===== src/rtl/vga_timing_pkg.sv =====
// Shared 640x480@60 Hz timing constants and helpers for the sync generator
// and the character/RGB stage downstream of it.
package vga_timing_pkg;

  localparam int VGA_H_DISPLAY = 640;
  localparam int VGA_H_FRONT   = 16;
  localparam int VGA_H_SYNC    = 96;
  localparam int VGA_H_BACK    = 48;
  localparam int VGA_H_TOTAL   = VGA_H_DISPLAY + VGA_H_FRONT + VGA_H_SYNC + VGA_H_BACK;

  localparam int VGA_V_DISPLAY = 480;
  localparam int VGA_V_FRONT   = 10;
  localparam int VGA_V_SYNC    = 2;
  localparam int VGA_V_BACK    = 33;
  localparam int VGA_V_TOTAL   = VGA_V_DISPLAY + VGA_V_FRONT + VGA_V_SYNC + VGA_V_BACK;

  // Both sync pulses are active low for this mode.
  localparam logic SYNC_ACTIVE = 1'b0;

  localparam int COORD_W   = 10;
  localparam int COORD_MAX = 1 << COORD_W;

  // True when lo <= v < lo+len.
  function automatic logic in_window(input logic [COORD_W-1:0] v, input int lo, input int len);
    return (int'(v) >= lo) && (int'(v) < lo + len);
  endfunction

endpackage


===== src/rtl/pixel_tick_gen.sv =====
// Divides the system clock into a registered one-clock pixel enable pulse.
module pixel_tick_gen
  import vga_timing_pkg::*;
#(
  parameter int CLK_DIV = 2
) (
  input  logic clk,
  input  logic reset,
  output logic p_tick
);

  localparam int DIV_W = $clog2(CLK_DIV);
  localparam logic [DIV_W-1:0] DIV_LAST = DIV_W'(CLK_DIV - 1);

  logic [DIV_W-1:0] div_q, div_d;
  logic             tick_q, tick_d;

  // Wrap the divider and flag the cycle after it sat at its last count.
  always_comb begin
    div_d  = (div_q == DIV_LAST) ? '0 : div_q + 1'b1;
    tick_d = (div_q == DIV_LAST);
  end

  // Divider and tick registers.
  always_ff @(posedge clk) begin
    if (reset) begin
      div_q  <= '0;
      tick_q <= 1'b0;
    end else begin
      div_q  <= div_d;
      tick_q <= tick_d;
    end
  end

  assign p_tick = tick_q;

endmodule


===== src/rtl/vga_sync_gen.sv =====
// VGA timing generator: pixel/line counters with registered sync, blanking
// and frame-start outputs, all aligned with the published coordinates.
module vga_sync_gen
  import vga_timing_pkg::*;
#(
  parameter int CLK_DIV   = 2,
  parameter int H_DISPLAY = VGA_H_DISPLAY,
  parameter int H_FRONT   = VGA_H_FRONT,
  parameter int H_SYNC    = VGA_H_SYNC,
  parameter int H_BACK    = VGA_H_BACK,
  parameter int V_DISPLAY = VGA_V_DISPLAY,
  parameter int V_FRONT   = VGA_V_FRONT,
  parameter int V_SYNC    = VGA_V_SYNC,
  parameter int V_BACK    = VGA_V_BACK
) (
  input  logic               clk,
  input  logic               reset,
  output logic               p_tick,
  output logic [COORD_W-1:0] pixel_x,
  output logic [COORD_W-1:0] pixel_y,
  output logic               video_on,
  output logic               hsync,
  output logic               vsync,
  output logic               frame_start
);

  localparam int H_TOTAL = H_DISPLAY + H_FRONT + H_SYNC + H_BACK;
  localparam int V_TOTAL = V_DISPLAY + V_FRONT + V_SYNC + V_BACK;

  // Counters are COORD_W bits wide; larger timings cannot be represented.
  if (H_TOTAL > COORD_MAX || V_TOTAL > COORD_MAX) begin : g_bad_total
    $fatal(1, "vga_sync_gen: H_TOTAL/V_TOTAL exceed counter range");
  end
  if (CLK_DIV < 2) begin : g_bad_div
    $fatal(1, "vga_sync_gen: CLK_DIV must be at least 2");
  end

  localparam logic [COORD_W-1:0] X_LAST = COORD_W'(H_TOTAL - 1);
  localparam logic [COORD_W-1:0] Y_LAST = COORD_W'(V_TOTAL - 1);

  logic               tick;
  logic [COORD_W-1:0] x_q, x_d, y_q, y_d;
  logic               hsync_q, hsync_d;
  logic               vsync_q, vsync_d;
  logic               video_on_q, video_on_d;
  logic               frame_start_q, frame_start_d;

  pixel_tick_gen #(
    .CLK_DIV(CLK_DIV)
  ) u_tick (
    .clk   (clk),
    .reset (reset),
    .p_tick(tick)
  );

  // Advance counters on a tick; decode from next-state so outputs line up with coordinates.
  always_comb begin
    x_d           = x_q;
    y_d           = y_q;
    frame_start_d = 1'b0;
    if (tick) begin
      if (x_q == X_LAST) begin
        x_d = '0;
        if (y_q == Y_LAST) begin
          y_d           = '0;
          frame_start_d = 1'b1;
        end else begin
          y_d = y_q + 1'b1;
        end
      end else begin
        x_d = x_q + 1'b1;
      end
    end
    hsync_d    = in_window(x_d, H_DISPLAY + H_FRONT, H_SYNC) ? SYNC_ACTIVE : ~SYNC_ACTIVE;
    vsync_d    = in_window(y_d, V_DISPLAY + V_FRONT, V_SYNC) ? SYNC_ACTIVE : ~SYNC_ACTIVE;
    video_on_d = (int'(x_d) < H_DISPLAY) && (int'(y_d) < V_DISPLAY);
  end

  // Counter and output registers; reset returns everything to the (0,0) state.
  always_ff @(posedge clk) begin
    if (reset) begin
      x_q           <= '0;
      y_q           <= '0;
      hsync_q       <= ~SYNC_ACTIVE;
      vsync_q       <= ~SYNC_ACTIVE;
      video_on_q    <= 1'b1;
      frame_start_q <= 1'b0;
    end else begin
      x_q           <= x_d;
      y_q           <= y_d;
      hsync_q       <= hsync_d;
      vsync_q       <= vsync_d;
      video_on_q    <= video_on_d;
      frame_start_q <= frame_start_d;
    end
  end

  assign p_tick      = tick;
  assign pixel_x     = x_q;
  assign pixel_y     = y_q;
  assign hsync       = hsync_q;
  assign vsync       = vsync_q;
  assign video_on    = video_on_q;
  assign frame_start = frame_start_q;

endmodule


===== config.mk =====
export PLATFORM = ihp-sg13g2
export DESIGN_NAME = vga_sync_gen
export DESIGN_NICKNAME = d
export VERILOG_FILES = /design/src/rtl/vga_timing_pkg.sv /design/src/rtl/pixel_tick_gen.sv /design/src/rtl/vga_sync_gen.sv
export SDC_FILE = /design/constraint.sdc
export NUM_CORES = 1
export LEC_CHECK = 0
export CAP_MARGIN = 5
export CORE_UTILIZATION = 50
export CTS_BUF_LIST = sg13g2_buf_8
export DETAILED_ROUTE_END_ITERATION = 16
export DONT_BUFFER_PORTS = 1
export GPL_TIMING_DRIVEN = 0
export PLACE_DENSITY = 0.68
export SLEW_MARGIN = 20
export SYNTH_ARGS = -nofsm -noshare
export SYNTH_HDL_FRONTEND = slang
export SYNTH_SLANG_ARGS = --single-unit

===== constraint.sdc =====
create_clock -name clk -period 1.5 [get_ports clk]
set_input_delay 0.075 -clock clk [delete_from_list [all_inputs] [get_ports clk]]
set_output_delay 0.075 -clock clk [all_outputs]
set_load 0.02 [all_outputs]

===== ihp-sg13g2_excerpts/config.mk =====
# Some lines of ihp-sg13g2/config.mk
# The design's config.mk overrides what is set with ?=.
export DONT_USE_CELLS += \
sg13g2_lgcp_1 \
sg13g2_sighold \
sg13g2_slgcp_1 \
sg13g2_dfrbp_2
export IO_PLACER_V ?= Metal2
export IO_PLACER_H ?= Metal3
export MIN_ROUTING_LAYER    ?= Metal2
export MAX_ROUTING_LAYER    ?= Metal5

===== ihp-sg13g2_excerpts/tech.lef =====
# Some lines of ihp-sg13g2/lef/sg13g2_tech.lef
LAYER Metal1
  TYPE ROUTING ;
  DIRECTION HORIZONTAL ;
  PITCH 0.42 ;
  WIDTH 0.16 ;
END Metal1
LAYER Metal2
  TYPE ROUTING ;
  DIRECTION VERTICAL ;
  PITCH 0.48 ;
  WIDTH 0.20 ;
END Metal2
LAYER Metal3
  TYPE ROUTING ;
  DIRECTION HORIZONTAL ;
  PITCH 0.42 ;
  WIDTH 0.20 ;
END Metal3
LAYER Metal4
  TYPE ROUTING ;
  DIRECTION VERTICAL ;
  PITCH 0.48 ;
  WIDTH 0.20 ;
END Metal4
LAYER Metal5
  TYPE ROUTING ;
  DIRECTION HORIZONTAL ;
  PITCH 0.42 ;
  WIDTH 0.20 ;
END Metal5
# Some lines of ihp-sg13g2/lef/sg13g2_stdcell.lef
SITE CoreSite
  CLASS CORE ;
  SIZE 0.48 BY 3.78 ;
END CoreSite

===== ihp-sg13g2_excerpts/setRC.tcl =====
# Some lines of ihp-sg13g2/setRC.tcl
# kohm/um and pF/um, for estimates until the routed wires are extracted.
set_layer_rc -layer Metal2 -resistance 2.53519E-03 -capacitance 1.69121E-04
set_layer_rc -layer Metal3 -resistance 1.54329E-03 -capacitance 1.82832E-04
set_layer_rc -layer Metal4 -resistance 6.31424E-04 -capacitance 1.66454E-04
set_layer_rc -layer Metal5 -resistance 6.84051E-04 -capacitance 8.57431E-05
set_wire_rc -signal -resistance 2.07259E-03 -capacitance 1.73072E-04
set_wire_rc -clock -resistance 2.48603E-03 -capacitance 1.44812E-04

===== ihp-sg13g2_excerpts/cells.lib =====
/* Excerpt of the cell library that the flow read, with its values unchanged. It holds, for a
   selection of cell families, the type with the most instances after synthesis of the first run.
   Some cells of the worst setup path after synthesis of the first run are included. Delay tables
   are given for some arcs of that path, cut to the rows and columns near its slews and loads. Where
   several tables fit an arc's edges, the slowest sets its delay; tables that set no delay on this
   path are left out. Everything else is left out. */
/* ihp-sg13g2/lib/sg13g2_stdcell_typ_1p20V_25C.lib */
library (sg13g2_stdcell_typ_1p20V_25C) {
  delay_model : table_lookup;
  capacitive_load_unit (1,pf);
  leakage_power_unit : "1pW";
  time_unit : "1ns";
  voltage_unit : "1V";
  nom_temperature : 25;
  nom_voltage : 1.2;
  operating_conditions (sg13g2_stdcell_typ_1p20V_25C) {
    process : 1;
    temperature : 25;
    voltage : 1.2;
  }
  lu_table_template (TIMING_DELAY_7x7ds1) {
    variable_1 : input_net_transition;
    variable_2 : total_output_net_capacitance;
  }
  cell (sg13g2_a221oi_1) {
    area : 14.5152;
    pin (Y) {
      direction : "output";
      function : "!((A1*A2)+(B1*B2)+C1)";
      timing () {
        related_pin : "A2";
        timing_sense : negative_unate;
        timing_type : combinational;
        when : "(A1 * B1 * !B2 * !C1)";
        cell_rise (TIMING_DELAY_7x7ds1) {
          index_1 ("0.0186, 0.0966");
          index_2 ("0.001, 0.0234");
          values ( \
            "0.118621, 0.318279", \
            "0.148888, 0.349803" \
          );
        }
      }
    }
    pin (A1) {
      direction : "input";
      capacitance : 0.00296655;
    }
    pin (A2) {
      direction : "input";
      capacitance : 0.00300247;
    }
    pin (B1) {
      direction : "input";
      capacitance : 0.00292453;
    }
    pin (B2) {
      direction : "input";
      capacitance : 0.00302059;
    }
    pin (C1) {
      direction : "input";
      capacitance : 0.0028559;
    }
  }
  cell (sg13g2_and2_1) {
    area : 9.072;
    cell_leakage_power : 137.61;
    pin (X) {
      direction : "output";
      function : "(A*B)";
    }
    pin (A) {
      direction : "input";
      capacitance : 0.00254256;
    }
    pin (B) {
      direction : "input";
      capacitance : 0.00253612;
    }
  }
  cell (sg13g2_dfrbpq_1) {
    area : 48.9888;
    cell_leakage_power : 510.516;
    pin (Q) {
      direction : "output";
      function : "IQ";
      timing () {
        related_pin : "CLK";
        timing_sense : non_unate;
        timing_type : rising_edge;
        cell_rise (TIMING_DELAY_7x7ds1) {
          index_1 ("0.0186, 0.0966");
          index_2 ("0.0234, 0.039");
          values ( \
            "0.221556, 0.264872", \
            "0.259702, 0.303134" \
          );
        }
      }
    }
    pin (CLK) {
      direction : "input";
      capacitance : 0.00276968;
    }
    pin (D) {
      direction : "input";
      capacitance : 0.00141962;
    }
    pin (RESET_B) {
      direction : "input";
      capacitance : 0.00508666;
    }
    ff (IQ,IQN) {
      clear : "RESET_B'";
      clocked_on : "CLK";
      next_state : "D";
    }
  }
  cell (sg13g2_nand3_1) {
    area : 9.072;
    cell_leakage_power : 87.1848;
    pin (Y) {
      direction : "output";
      function : "!(A*B*C)";
    }
    pin (A) {
      direction : "input";
      capacitance : 0.00287977;
    }
    pin (B) {
      direction : "input";
      capacitance : 0.00300949;
    }
    pin (C) {
      direction : "input";
      capacitance : 0.00297917;
    }
  }
  cell (sg13g2_nand4_1) {
    area : 10.8864;
    pin (Y) {
      direction : "output";
      function : "!(A*B*C*D)";
      timing () {
        related_pin : "B";
        timing_sense : negative_unate;
        timing_type : combinational;
        cell_fall (TIMING_DELAY_7x7ds1) {
          index_1 ("0.0966, 0.174, 0.3294");
          index_2 ("0.001, 0.0234, 0.039");
          values ( \
            "0.0971045, 0.281225, 0.404159", \
            "0.115536, 0.311595, 0.435433", \
            "0.142168, 0.366828, 0.495835" \
          );
        }
      }
    }
    pin (A) {
      direction : "input";
      capacitance : 0.00287103;
    }
    pin (B) {
      direction : "input";
      capacitance : 0.00301034;
    }
    pin (C) {
      direction : "input";
      capacitance : 0.00302907;
    }
    pin (D) {
      direction : "input";
      capacitance : 0.00299934;
    }
  }
  cell (sg13g2_nor2_1) {
    area : 7.2576;
    cell_leakage_power : 82.9235;
    pin (Y) {
      direction : "output";
      function : "!(A+B)";
    }
    pin (A) {
      direction : "input";
      capacitance : 0.00304068;
    }
    pin (B) {
      direction : "input";
      capacitance : 0.00291906;
    }
  }
  cell (sg13g2_nor3_2) {
    area : 16.3296;
    pin (Y) {
      direction : "output";
      function : "!(A+B+C)";
      timing () {
        related_pin : "B";
        timing_sense : negative_unate;
        timing_type : combinational;
        cell_rise (TIMING_DELAY_7x7ds1) {
          index_1 ("0.0966, 0.174, 0.3294");
          index_2 ("0.001, 0.0468");
          values ( \
            "0.0892436, 0.298488", \
            "0.103805, 0.324675", \
            "0.121817, 0.374676" \
          );
        }
      }
    }
    pin (A) {
      direction : "input";
      capacitance : 0.00575969;
    }
    pin (B) {
      direction : "input";
      capacitance : 0.0057518;
    }
    pin (C) {
      direction : "input";
      capacitance : 0.00557185;
    }
  }
  cell (sg13g2_xnor2_1) {
    area : 14.5152;
    pin (Y) {
      direction : "output";
      function : "!(A^B)";
      timing () {
        related_pin : "B";
        timing_sense : positive_unate;
        timing_type : combinational;
        when : "A";
        cell_fall (TIMING_DELAY_7x7ds1) {
          index_1 ("0.0966, 0.174");
          index_2 ("0.001, 0.0234");
          values ( \
            "0.103958, 0.197621", \
            "0.124748, 0.219568" \
          );
        }
      }
    }
    pin (A) {
      direction : "input";
      capacitance : 0.00562179;
    }
    pin (B) {
      direction : "input";
      capacitance : 0.00508831;
    }
  }
}

# Use of the excerpt's cells after synthesis of the first run
synth_cell_usage:
  columns: ["cell_type", "count", "area_um2"]
  rows:
  - ["dfrbpq_1", 26, 1273.7]
  - ["nor2_1", 18, 130.6]
  - ["and2_1", 13, 117.9]
  - ["nand3_1", 10, 90.7]
  - ["xnor2_1", 9, 130.6]
  - ["nand4_1", 7, 76.2]
  - ["a221oi_1", 3, 43.5]
  - ["nor3_2", 1, 16.3]
  - ["other types (16)", 49, 529.8]
  - ["all cells", 136, 2409.5]

# Slew, load and delay along the worst setup path after synthesis of the first run
# Ideal clock, no wire load.
synth_path_start:
  path_kind: "register -> register"
  launch_clock_arrival_ns: 0.0000
synth_arcs:
  columns: ["cell_type", "arc", "edges", "input_slew_ns", "load_cap_pF", "arc_delay_ns"]
  rows:
  - ["dfrbpq_1", "CLK -> Q", "rise -> rise", 0.0000, 0.0370, 0.2501]
  - ["nand4_1", "B -> Y", "rise -> fall", 0.1574, 0.0088, 0.1790]
  - ["nor3_2", "B -> Y", "fall -> rise", 0.1490, 0.0249, 0.2123]
  - ["nand4_1", "C -> Y", "rise -> fall", 0.1970, 0.0051, 0.1618]
  - ["xnor2_1", "B -> Y", "fall -> fall", 0.1145, 0.0054, 0.1274]
  - ["a221oi_1", "A2 -> Y", "fall -> rise", 0.0622, 0.0014, 0.1392]
synth_capture:
  arrival_time_ns: 1.0698
  required_ns: 1.3615
  setup_slack_ns: 0.2917

==> out/results.env, run 1 <==
PLACE.PORT_BUFFERS=0
SYN_AVG_CELL_AREA_UM2=17.72
YS_TOP_CELLS_BY_AREA='sg13g2_dfrbpq_1, sg13g2_nor2_1, sg13g2_xnor2_1, sg13g2_and2_1, sg13g2_xor2_1'
CRIT_ARRIVAL_NS=1.45
DRT_ITER0_MARKERS=54
YS.FLOP_TYPE='sg13g2_dfrbpq_1'
R2R_END='video_on'
SETUP_TNS_NS=0
CTS.ROOT.BUFFER_CELL='sg13g2_buf_8'
WL_UM=4035
LEFTOVER_OVERFLOW_AT_THE_END_OF_GLOBAL_ROUTING=0
PLACE.GP.CONGESTION=0.4836
PWR_DENSITY_CELL_mW_PER_MM2=485.2
POWER_LEAKAGE_nW=110.7
PLACEMENT_ROWS=17
WORSTREG2REGSTART='pixel_x[0]'
DETAIL_ROUTE.DRC_VIOLATIONS=0
RELSLEWSLACK_PCT=90.63
REPORT.FINAL.HOLD_VIOL_COUNT=0
DIEHEIGHT_UM=104.4
MIN_PERIOD_OVER_PERIOD_PCT=96.54
METAL2_LENGTH_UM=2076
CORE-AREA_MM2=0.004442
CTS_BUFFER_DEPTH=2
CTS_MADE_BUFFERS=5
RUN_STATUS='complete, no violations'
SYNTH.YOSYS.SEQ_AREA_SHARE_PCT=52.86
SYNTH_AREA_MM2=0.002410
DETAILROUTE.WIRELENGTH.METAL4_UM=97
GRT_ANTENNA_BEFORE_REPAIR=0
GRT_MAX_DEGREE=9
POST_SYNTH_MOST_FREQUENT_CELLS='sg13g2_dfrbpq_1, sg13g2_nor2_1, sg13g2_and2_1'
NUM_VIAS=1073
WORST_SETUP_PATH_START_KIND='register'
SETUP_VIOL_COUNT_FINAL=0
FINAL_AREA_MM2=0.002827
FINAL_NET_COUNT=184
AREA_GROWTH_PCT=17.32
CLOCK_H_TREE_LEVELS=2
POST_ROUTE_CELLS_DRIVE_ABOVE_1_SHARE_PCT=5.495
YOSYS_WARNINGS=1
VDD.IR_DROP.WORST_mV=10.42
WORST_HOLD_PATH.ENDPOINT='pixel_x[5]'
CRITICAL_PATH_START='pixel_x[0]'
SYN-INSTANCE-COUNT=136
WORSTSETUPPATHTYPE='register to register'
REPORT.FINAL.SLEW_VIOL_COUNT=0
MIN-DELAY-PATH-CLASS='input pin to register'
MAXCAPVIOLCOUNT=0
CTS_NUM_SINKS=26
DETAIL_ROUTE.FIRST_PASS.ITERATIONS=4
WORST-PATH-MAX-FANOUT=6
SETUP.WORST_PATH.END_CLASS='register'
TIMING_WORST_SLEW_PIN_VALUE_NS=0.2348
WORST_SKEW_PAIR.LATE_LATENCY_NS=0.15
INITIAL_CORE_UTIL_PCT=54.25
YOSYS.AREA.TOP_TYPE_SHARE_PCT=52.86
SYNTHDISTINCTLIBCELLS=24
FIN_SKEW_NS=0.002908
SYNTHMOSTINSTANTIATEDCELL='sg13g2_dfrbpq_1'
DETAIL_ROUTE.VIAS_PER_CELL=5.896
PLACED_WIRE_LENGTH_ESTIMATE_AFTER_DETAILED_PLACEMENT_UM=2981
CTS.HOLD.BUFFERS_ADDED=0
POST_DP_CELL_AREA_MM2=0.002605
POST-ROUTE-MIN-PERIOD_NS=1.448
FMAX_MHz=690.6
WORST-R2R-SETUP-SLACK_NS=0.05
DETAIL-ROUTE-ANTENNA-NETS=0
REQUIRED_WORST_ENDPOINT_NS=1.50
DIODES=0
DRT_WL_CELL_UM=22.17
SYNTH_SEQ_CELLS=26
HOLD_PATH_DEPTH=2
CTS_TREE='done'
FILLCELLCOUNT=236
SYNTH_LARGEST_AREA_CELL='sg13g2_dfrbpq_1'
GRT_PASS1_WL_UM=6314
PATH_CLK_SLEW_NS=0.03
DIEAREA_MM2=0.01090
MIN_FROM='reset'
TAPCELL.INSERTED=0
GRT_PASS1_VIAS=1039
FF2FF_PATH_DEPTH=5
IO_PINS=27
DIE_WIDTH_UM=104.4
WL_METAL3_UM=1860
DRV_FANOUT=0
GROUTE.USAGE.OVERALL_PCT=5.462
==> per-stage QoR <==
| stage | hold WS, ns | total power [mW] | std cells | utilization [%] | setup slack [ns] |
|---|---|---|---|---|---|
| after global placement | 0.2346 | 0.9667 | 161 | 58.33 | 0.1090 |
| after floorplan | 0.2241 | 0.9623 | 161 | - | 0.2917 |
| final | 0.1806 | 1.372 | 182 | 63.64 | 0.05188 |
| after global routing | 0.1951 | 1.414 | 182 | 63.64 | -0.06211 |
| after CTS | 0.1786 | 1.383 | 170 | 61.56 | 0.004917 |
| after detailed placement | 0.2372 | 0.9686 | 163 | 58.66 | -0.005072 |
==> kinds of logic after synthesis <==
kind of cell | Yosys count | share of synthesized area [%]
AOI/OAI and AO/OA | 10 | 4.517
xor gates and xnor gates | 17 | 10.24
DFF | 26 | 52.86
and+or+nand+nor | 74 | 28.84
muxes | 1 | 0.7530
buffers and inverters | 7 | 2.485
other | 1 | 0.3012
==> worst max path at each step <==
stage | depth (start not counted) | slack [ns] | endpoint
6_report | 5 | 0.05 | video_on
3_5_place_dp | 7 | -0.005 | video_on
4_1_cts | 7 | 0.005 | video_on
3_3_place_gp | 5 | 0.11 | video_on
5_1_grt | 5 | -0.06 | video_on
2_1_floorplan | 5 | 0.29 | video_on
==> registers in the layout, summed over array words and instances (netlist names) <==
register       flops
frame_start        1
hsync              1
u_tick.div_q       1
video_on           1
pixel_x           10
pixel_y           10
vsync              1
u_tick.p_tick      1
==> report_power, final <==
| part | total [mW] | switching, mW | internal (mW) |
|---|---|---|---|
| clock | 0.411 | 0.161 | 0.250 |
| combinational | 0.0199 | 0.0158 | 0.00415 |
| sequential | 0.941 | 0.00747 | 0.934 |
==> critical path, cell delays in order (launching register included) <==
cell and delay, ns:
sg13g2_dfrbpq_1 0.30, sg13g2_and4_1 0.28, sg13g2_nand3_1 0.23, sg13g2_nor3_1 0.21
sg13g2_nor2_1 0.13, sg13g2_a221oi_1 0.16
==> routing by layer <==
| metal | vias up | track usage [%] | part of all wire [%] |
|---|---|---|---|
| Metal1 | 565 | - | - |
| Metal3 | 27 | 8.479 | 46 |
| Metal5 | - | 0 | 0 |
| Metal2 | 481 | 14.06 | 51 |
| Metal4 | 0 | 0 | 2.4 |
==> timing repair <==
item	CTS	global route
gates resized for setup	0	2
endpoints found under the setup margin	1	3
pin swaps	1	2
setup buffers	0	12
==> final cells by class <==
| class | count | area (um2) | share of cell area [%] |
|---|---|---|---|
| repair buffers | 14 | 105.2 | 3.723 |
| flip-flops and latches | 26 | 1276 | 45.12 |
| multi-input cells | 102 | 1069 | 37.80 |
| clock inverters | 2 | 10.89 | 0.3851 |
| plain buffers | 3 | 38.10 | 1.348 |
| clock buffers | 5 | 117.9 | 4.172 |
| tie cells | 26 | 188.7 | 6.675 |
| inverters | 4 | 21.77 | 0.7702 |
==> cells in the final DEF, fill, tap and decap left out, drive strengths merged <==
master  Yosys  layout
nor3        6       6
inv         4       6
o21ai       4       4
dfrbpq     26      26
nor4        2       2
buf         3      22
nor2b       2       2
xnor2       9       9
mux2        1       1
and4        4       4
nor2       18      18
nand2       6       6
xor2        8       8
tiehi       1      26
and3        5       5
a21oi       2       2
and2       13      13
a221oi      3       3
a22oi       1       1
nand4       7       7
nand3      10      10
nand3b      1       1
Note: power is estimated with default switching activity, not from simulation.
==> run 2: changes to the inputs <==
- SYNTH_HIERARCHICAL: default -> 1
==> run 2 against run 1 <==
  * Synthesized area up 0.23%
  * Clock skew down 0.00080 ns
  * Fmax up 3.7%
  * Core utilization down 3.5 points
  * Power up 0.37%
  * Clock power about the same
  * Worst hold slack worse by 0.084 ns
  * Sequential share of layout area up 0.099 points
  * Largest cell class unchanged
==> out/results.env, run 2 <==
CTS_MADE_BUFFERS=5  # unchanged
PATH_CLK_SLEW_NS=0.03  # about the same
GRT_PASS1_VIAS=1029  # was 1,039
DETAIL_ROUTE.DRC_VIOLATIONS=0  # unchanged
VDD.IR_DROP.WORST_mV=4.859  # was 10.42 mV
SYNTH.YOSYS.SEQ_AREA_SHARE_PCT=52.74  # was 52.86%
NUM_VIAS=1074  # was 1,073
WORST-PATH-MAX-FANOUT=7  # was 6
PLACEMENT_ROWS=18  # was 17
DRT_WL_CELL_UM=22.50  # was 22.17 um
MIN-DELAY-PATH-CLASS='input pin to register'  # unchanged
DIEHEIGHT_UM=104.5  # was 104.4 um
PLACED_WIRE_LENGTH_ESTIMATE_AFTER_DETAILED_PLACEMENT_UM=3081  # was 2981 um
DRV_FANOUT=0  # unchanged
SYN-INSTANCE-COUNT=140  # was 136
TIMING_WORST_SLEW_PIN_VALUE_NS=0.2287  # was 0.2348 ns
FINAL_NET_COUNT=184  # unchanged
GRT_PASS1_WL_UM=6681  # was 6314 um
WORST_SETUP_PATH_START_KIND='register'  # unchanged
SETUP.WORST_PATH.END_CLASS='register'  # unchanged
DETAIL_ROUTE.VIAS_PER_CELL=5.901  # was 5.896
GROUTE.USAGE.OVERALL_PCT=5.724  # was 5.462%
POST-ROUTE-MIN-PERIOD_NS=1.396  # was 1.448 ns
SYN_AVG_CELL_AREA_UM2=17.25  # was 17.72 um2
POWER_LEAKAGE_nW=125.3  # was 110.7 nW
PLACE.GP.CONGESTION=0.4659  # was 0.4836
SETUP_VIOL_COUNT_FINAL=0  # unchanged
REQUIRED_WORST_ENDPOINT_NS=1.49  # was 1.50 ns
DETAIL-ROUTE-ANTENNA-NETS=0  # unchanged
POST_SYNTH_MOST_FREQUENT_CELLS='sg13g2_dfrbpq_1, sg13g2_nor2_1, sg13g2_xnor2_1'  # was sg13g2_dfrbpq_1, sg13g2_nor2_1, sg13g2_and2_1
FINALPOWER_mW=1.377  # was 1.372 mW
DETAIL_ROUTE.FIRST_PASS.ITERATIONS=4  # unchanged
CTS_TREE='done'  # unchanged
LAYOUT_COMMONEST_CELL='sg13g2_tiehi'  # unchanged
GRT_ANTENNA_BEFORE_REPAIR=0  # unchanged
WL_UM=4095  # was 4035 um
REPORT.FINAL.SLEW_VIOL_COUNT=0  # unchanged
FMAX_MHz=716.2  # was 690.6 MHz
DRT_ITER0_MARKERS=62  # was 54
CTS_BUFFER_DEPTH=2  # unchanged
SYNTHDISTINCTLIBCELLS=29  # was 24
PLACE.PORT_BUFFERS=0  # unchanged
MOSTFREQUENTLAYOUTCELLS='sg13g2_tiehi, sg13g2_dfrbpq_1, sg13g2_nor2_1'  # unchanged
WORST_SKEW_PAIR.LATE_LATENCY_NS=0.14  # was 0.15 ns
LAYOUTNONFILLERINSTCOUNT=182  # unchanged
INITIAL_CORE_UTIL_PCT=51.35  # was 54.25%
GRT_MAX_DEGREE=9  # unchanged
TAPCELL.INSERTED=0  # unchanged
FIN_SKEW_NS=0.002105  # was 0.002908 ns
RUN_STATUS='complete, no violations'  # unchanged
DIEAREA_MM2=0.01092  # was 0.01090 mm2
SYNTHMOSTINSTANTIATEDCELL='sg13g2_dfrbpq_1'  # unchanged
SYNTH_AREA_MM2=0.002415  # was 0.002410 mm2
REPORT.FINAL.HOLD_VIOL_COUNT=0  # unchanged
DIODES=0  # unchanged
YOSYS.AREA.TOP_TYPE_SHARE_PCT=52.74  # was 52.86%
WORSTSETUPPATHTYPE='register to register'  # unchanged
YOSYS_WARNINGS=4  # was 1
CLOCK_H_TREE_LEVELS=2  # unchanged
CTS_NUM_SINKS=26  # unchanged
POST_ROUTE_CELLS_DRIVE_ABOVE_1_SHARE_PCT=11.54  # was 5.495%
CTS.ROOT.BUFFER_CELL='sg13g2_buf_8'  # unchanged
RELSLEWSLACK_PCT=90.88  # was 90.63%
AREA_GROWTH_PCT=17.13  # was 17.32%
LEFTOVER_OVERFLOW_AT_THE_END_OF_GLOBAL_ROUTING=0  # unchanged
SYNTH_SEQ_CELLS=26  # unchanged
CORE-AREA_MM2=0.004703  # was 0.004442 mm2
PWR_DENSITY_CELL_mW_PER_MM2=486.7  # was 485.2 mW/mm2
YS_TOP_CELLS_BY_AREA='sg13g2_dfrbpq_1, sg13g2_xnor2_1, sg13g2_nor2_1, sg13g2_xor2_1, sg13g2_and2_1'  # was sg13g2_dfrbpq_1, sg13g2_nor2_1, sg13g2_xnor2_1, sg13g2_and2_1, sg13g2_xor2_1
PLACEDCELLCOUNT=167  # was 163
SYNTH_LARGEST_AREA_CELL='sg13g2_dfrbpq_1'  # unchanged
DIE_WIDTH_UM=104.5  # was 104.4 um
IO_PINS=27  # unchanged
CRIT_ARRIVAL_NS=1.38  # was 1.45 ns
MAXCAPVIOLCOUNT=0  # unchanged
YS.FLOP_TYPE='sg13g2_dfrbpq_1'  # unchanged
MIN_PERIOD_OVER_PERIOD_PCT=93.08  # was 96.54%
==> run 2: layer usage <==
| metal | up-vias | global-route usage, % | routed length [um] |
|---|---|---|---|
| Metal1 | 561 | - | - |
| Metal5 | - | 0 | 0 |
| Metal4 | 0 | 0 | 135 |
| Metal2 | 482 | 16.25 | 2331 |
| Metal3 | 31 | 7.783 | 1628 |
==> run 2: layout make-up <==
| type | count | area (um2) |
|---|---|---|
| buffer | 4 | 39.92 |
| clock buffer | 5 | 117.9 |
| clock inverter | 2 | 10.89 |
| fill | 265 | 1874 |
| inverter | 7 | 38.10 |
| multi-input combinational | 101 | 1060 |
| sequential | 26 | 1279 |
| tie | 26 | 188.7 |
| timing repair buffer | 11 | 94.35 |
==> run 2: kinds of logic (layout without fill, tap and decap cells) <==
group	after synthesis	after routing	synth area share, %
XOR/XNOR	17	17	10.22
flip-flops	26	26	52.74
multiplexers	1	1	0.7513
AND/OR/NAND/NOR	72	72	27.57
other	2	26	0.6011
buffers and inverters	11	29	3.231
AO/OA/AOI/OAI	11	11	4.881
==> run 2: where the power goes <==
part | switching [mW] | internal, mW
Sequential | 0.00738 | 0.935
Combinational | 0.0169 | 0.00699
Clock | 0.161 | 0.250
==> run 2: final timing paths <==
path	from	end	slack (ns)	depth (start not counted)
worst max register to register	pixel_x[2]	video_on	0.10	7
worst min-delay path	reset	pixel_x[9]	0.1	2
worst max-delay path	pixel_x[2]	video_on	0.10	7
worst min register to register	u_tick/div_q	u_tick/div_q	0.25	1
==> run 2: metrics by stage <==
step                      setup WS (ns)  hold slack, ns  utilization [%]  TNS (ns)  instance area [um2]
final                            0.1037         0.09689            60.15         0                 2829
after global placement          0.08682          0.1277            55.05         0                 2589
after CTS                     0.0002546          0.1065            58.95         0                 2772
after detailed placement       -0.03580          0.1284            55.52  -0.03580                 2611
after global routing           -0.01547         0.09436            60.15  -0.01547                 2829
after floorplan                  0.2801          0.1254                -         0                 2589
==> run 2: worst max-delay path, stage by stage (launching register included) <==
cell             delay [ns]
sg13g2_dfrbpq_1        0.27
sg13g2_nand4_1         0.13
sg13g2_buf_2           0.12
sg13g2_or2_2           0.13
sg13g2_buf_4           0.09
sg13g2_nor4_2          0.19
sg13g2_nor2_2          0.12
sg13g2_a221oi_1        0.18
==> run 2: what timing repair did <==
item	in CTS	in global routing
setup endpoints to repair	1	11
pin swaps	1	2
setup buffers	2	5
resized for setup	1	5
endpoints found under the hold margin	2	0
hold buffers	1	0
==> run 3: changes to the inputs <==
- CELL_PAD_IN_SITES_DETAIL_PLACEMENT: default -> 0
- CELL_PAD_IN_SITES_GLOBAL_PLACEMENT: default -> 1
- PLACE_DENSITY: 0.68 -> 0.82
==> run 3 against run 2 <==
  * Critical path depth down 1
  * Worst hold slack worse by 0.045 ns
  * Wire length down 2.1%
  * Clock power about the same
  * Power down 0.27%
  * Sequential power about the same
  * Critical endpoint is now pixel_y[7]
  * Sequential cell count unchanged
==> out/results.env, run 3 (synthesis results as in run 2) <==
PLACED_WIRE_LENGTH_ESTIMATE_AFTER_DETAILED_PLACEMENT_UM=3143  # was 3081 um
DRV_FANOUT=0  # unchanged
CORE-AREA_MM2=0.004703  # unchanged
DIE_WIDTH_UM=104.5  # unchanged
CRIT_ARRIVAL_NS=1.35  # was 1.38 ns
MIN_PERIOD_OVER_PERIOD_PCT=88.55  # was 93.08%
DETAIL_ROUTE.FIRST_PASS.ITERATIONS=4  # unchanged
CP_SLOWEST_STAGE_DELAY_NS=0.32  # was 0.27 ns
MIN-DELAY-PATH-CLASS='input pin to register'  # unchanged
FINALPOWER_mW=1.373  # was 1.377 mW
GROUTE.USAGE.OVERALL_PCT=5.434  # was 5.724%
PLACEMENT_ROWS=18  # unchanged
CLKPWRFRAC_PCT=29.8  # about the same
FINAL_NET_COUNT=183  # was 184
CLOCK_H_TREE_LEVELS=2  # unchanged
SETUP_VIOL_COUNT_FINAL=0  # unchanged
COMBPWRFRAC_PCT=1.6  # was 1.7%
WORSTPATHBUFFERINVERTERCOUNT=1  # was 2
CTS_MADE_BUFFERS=5  # unchanged
PWR_DENSITY_CELL_mW_PER_MM2=487.6  # was 486.7 mW/mm2
WORST_SKEW_PAIR.LATE_LATENCY_NS=0.14  # about the same
WORST_SETUP_PATH_START_KIND='register'  # unchanged
NUM_VIAS=1033  # was 1,074
CRITICAL_PATH_S_TOP_DELAY_FAMILY='simple AND/OR/NAND/NOR gates'  # unchanged
WL_UM=4008  # was 4095 um
CTS.ROOT.BUFFER_CELL='sg13g2_buf_8'  # unchanged
LAYOUT_COMMONEST_CELL='sg13g2_tiehi'  # unchanged
IO_PINS=27  # unchanged
MOSTFREQUENTLAYOUTCELLS='sg13g2_tiehi, sg13g2_dfrbpq_1, sg13g2_nor2_1'  # unchanged
TIMING_WORST_SLEW_PIN_VALUE_NS=0.2337  # was 0.2287 ns
SETUP.WORST_PATH.END_CLASS='register'  # unchanged
DETAIL-ROUTE-ANTENNA-NETS=0  # unchanged
RELSLEWSLACK_PCT=90.68  # was 90.88%
DIEHEIGHT_UM=104.5  # unchanged
GRT_ANTENNA_BEFORE_REPAIR=0  # unchanged
DETAIL_ROUTE.VIAS_PER_CELL=5.707  # was 5.901
DETAIL_ROUTE.DRC_VIOLATIONS=0  # unchanged
REPORT.FINAL.SLEW_VIOL_COUNT=0  # unchanged
GRT_SETUP_UNREPAIRED='no'
POWER_LEAKAGE_nW=129.5  # was 125.3 nW
TAPCELL.INSERTED=0  # unchanged
CTS_TREE='done'  # unchanged
LAYOUTNONFILLERINSTCOUNT=181  # was 182
PLACE.GP.CONGESTION=0.4728  # was 0.4659
PATH_CLK_SLEW_NS=0.03  # about the same
POWER.SHARE.SEQUENTIAL_PCT=68.6  # was 68.4%
INITIAL_CORE_UTIL_PCT=51.35  # unchanged
SWITCHINGPOWER_uW=181.3  # was 184.9 uW
CRITICAL_PATH.CELL_CHAIN='and3_1 > and4_1 > buf_2 > nand4_1 > nand3b_1 > a21oi_1'  # was nand4_1 > buf_2 > or2_2 > buf_4 > nor4_2 > nor2_2 > a221oi_1
GRT_PASS1_WL_UM=6364  # was 6681 um
POWER.SWITCHING_FRACTION_PCT=13.20  # was 13.43%
PLACEDCELLCOUNT=167  # unchanged
GRT_MAX_DEGREE=9  # unchanged
POST-ROUTE-MIN-PERIOD_NS=1.328  # was 1.396 ns
PLACE.PORT_BUFFERS=0  # unchanged
DRT_WL_CELL_UM=22.14  # was 22.50 um
AREA_GROWTH_PCT=16.60  # was 17.13%
CTS_NUM_SINKS=26  # unchanged
DRT_ITER0_MARKERS=95  # was 62
DIODES=0  # unchanged
REQUIRED_WORST_ENDPOINT_NS=1.52  # was 1.49 ns
WORST-PATH-MAX-FANOUT=8  # was 7
VDD.IR_DROP.WORST_mV=3.044  # was 4.859 mV
FIN_SKEW_NS=0.002329  # was 0.002105 ns
FMAX_MHz=752.9  # was 716.2 MHz
CRITICAL_PATH.SLOWEST_CELL='sg13g2_dfrbpq_1'  # unchanged
GRT_PASS1_VIAS=996  # was 1,029
SETUP_TNS_NS=0  # unchanged
DIEAREA_MM2=0.01092  # unchanged
LEFTOVER_OVERFLOW_AT_THE_END_OF_GLOBAL_ROUTING=0  # unchanged
RUN_STATUS='complete, no violations'  # unchanged
WORSTSETUPPATHTYPE='register to register'  # unchanged
REPORT.FINAL.HOLD_VIOL_COUNT=0  # unchanged
POST_ROUTE_CELLS_DRIVE_ABOVE_1_SHARE_PCT=10.50  # was 11.54%
MAXCAPVIOLCOUNT=0  # unchanged
CELL_INTERNAL_PWR_mW=1.192  # about the same
CTS_BUFFER_DEPTH=2  # unchanged
[run 3: changes by cell type in the layout (fill, tap and decap cells not counted)]
cell / delta
sg13g2_buf_2: -2
sg13g2_dfrbpq_2: +1
sg13g2_nor2_1: +1
sg13g2_nor3_2: -1
sg13g2_nor2_2: -1
sg13g2_buf_4: +1
sg13g2_nor3_1: +1
sg13g2_dfrbpq_1: -1
[run 3: worst register-to-register path: stages, from the launching register on]
cell and delay [ns]:
sg13g2_dfrbpq_1 0.32, sg13g2_and3_1 0.18, sg13g2_and4_1 0.15, sg13g2_buf_2 0.11
sg13g2_nand4_1 0.21, sg13g2_nand3b_1 0.15, sg13g2_a21oi_1 0.08
[run 3: final cells by class]
class                   instances  area (um2)
tie cells                      26       188.7
flip-flops and latches         26        1281
repair buffers                 10       90.72
inverters                       7       38.10
multi-input cells             101        1049
fillers                       252        1887
clock inverters                 2       10.89
clock buffers                   5       117.9
plain buffers                   4       39.92
[run 3: power groups by stage]
stage | clock network (mW) | registers, mW | logic [mW]
floorplan | 0 | 0.947 | 0.0157
global placement | 0 | 0.949 | 0.0187
detailed placement | 0 | 0.949 | 0.0198
CTS | 0.421 | 0.940 | 0.0218
global route | 0.445 | 0.942 | 0.0259
finish | 0.409 | 0.942 | 0.0226
[run 3: repair_timing]
item,in CTS,in global routing
setup endpoints to repair,1,4
resized for setup,0,5
endpoints found under the hold margin,2,0
pin swaps,2,2
hold buffers,1,0
setup buffers,2,4
[run 3: per-layer routing]
metal / share of wire (%) / wire [um] / GRT usage (%) / vias to the layer above
Metal5: 0.82 / 33 / 0 / -
Metal4: 2.6 / 105 / 0.3159 / 2
Metal3: 41 / 1657 / 8.085 / 28
Metal2: 55 / 2211 / 14.17 / 447
Metal1: - / - / - / 556
[run 3: final timing paths]
path	from	end	slack, ns	cells past startpoint
setup / recovery	pixel_x[8]	pixel_y[7]	0.17	6
hold / removal	reset	pixel_y[7]	0.05	2
setup reg to reg	pixel_x[8]	pixel_y[7]	0.17	6
hold reg to reg	u_tick/div_q	u_tick/div_q	0.25	1
[run 3: through the flow]
stage | worst slack, ns | hold WS [ns] | area, um2 | utilization (%)
after global routing | 0.02151 | 0.04933 | 2816 | 59.88
after CTS | 0.04055 | 0.04694 | 2771 | 58.91
final | 0.1718 | 0.05201 | 2816 | 59.88
after floorplan | 0.2801 | 0.1254 | 2589 | -
after global placement | 0.06644 | 0.1266 | 2589 | 55.05
after detailed placement | 0.001923 | 0.1307 | 2611 | 55.52
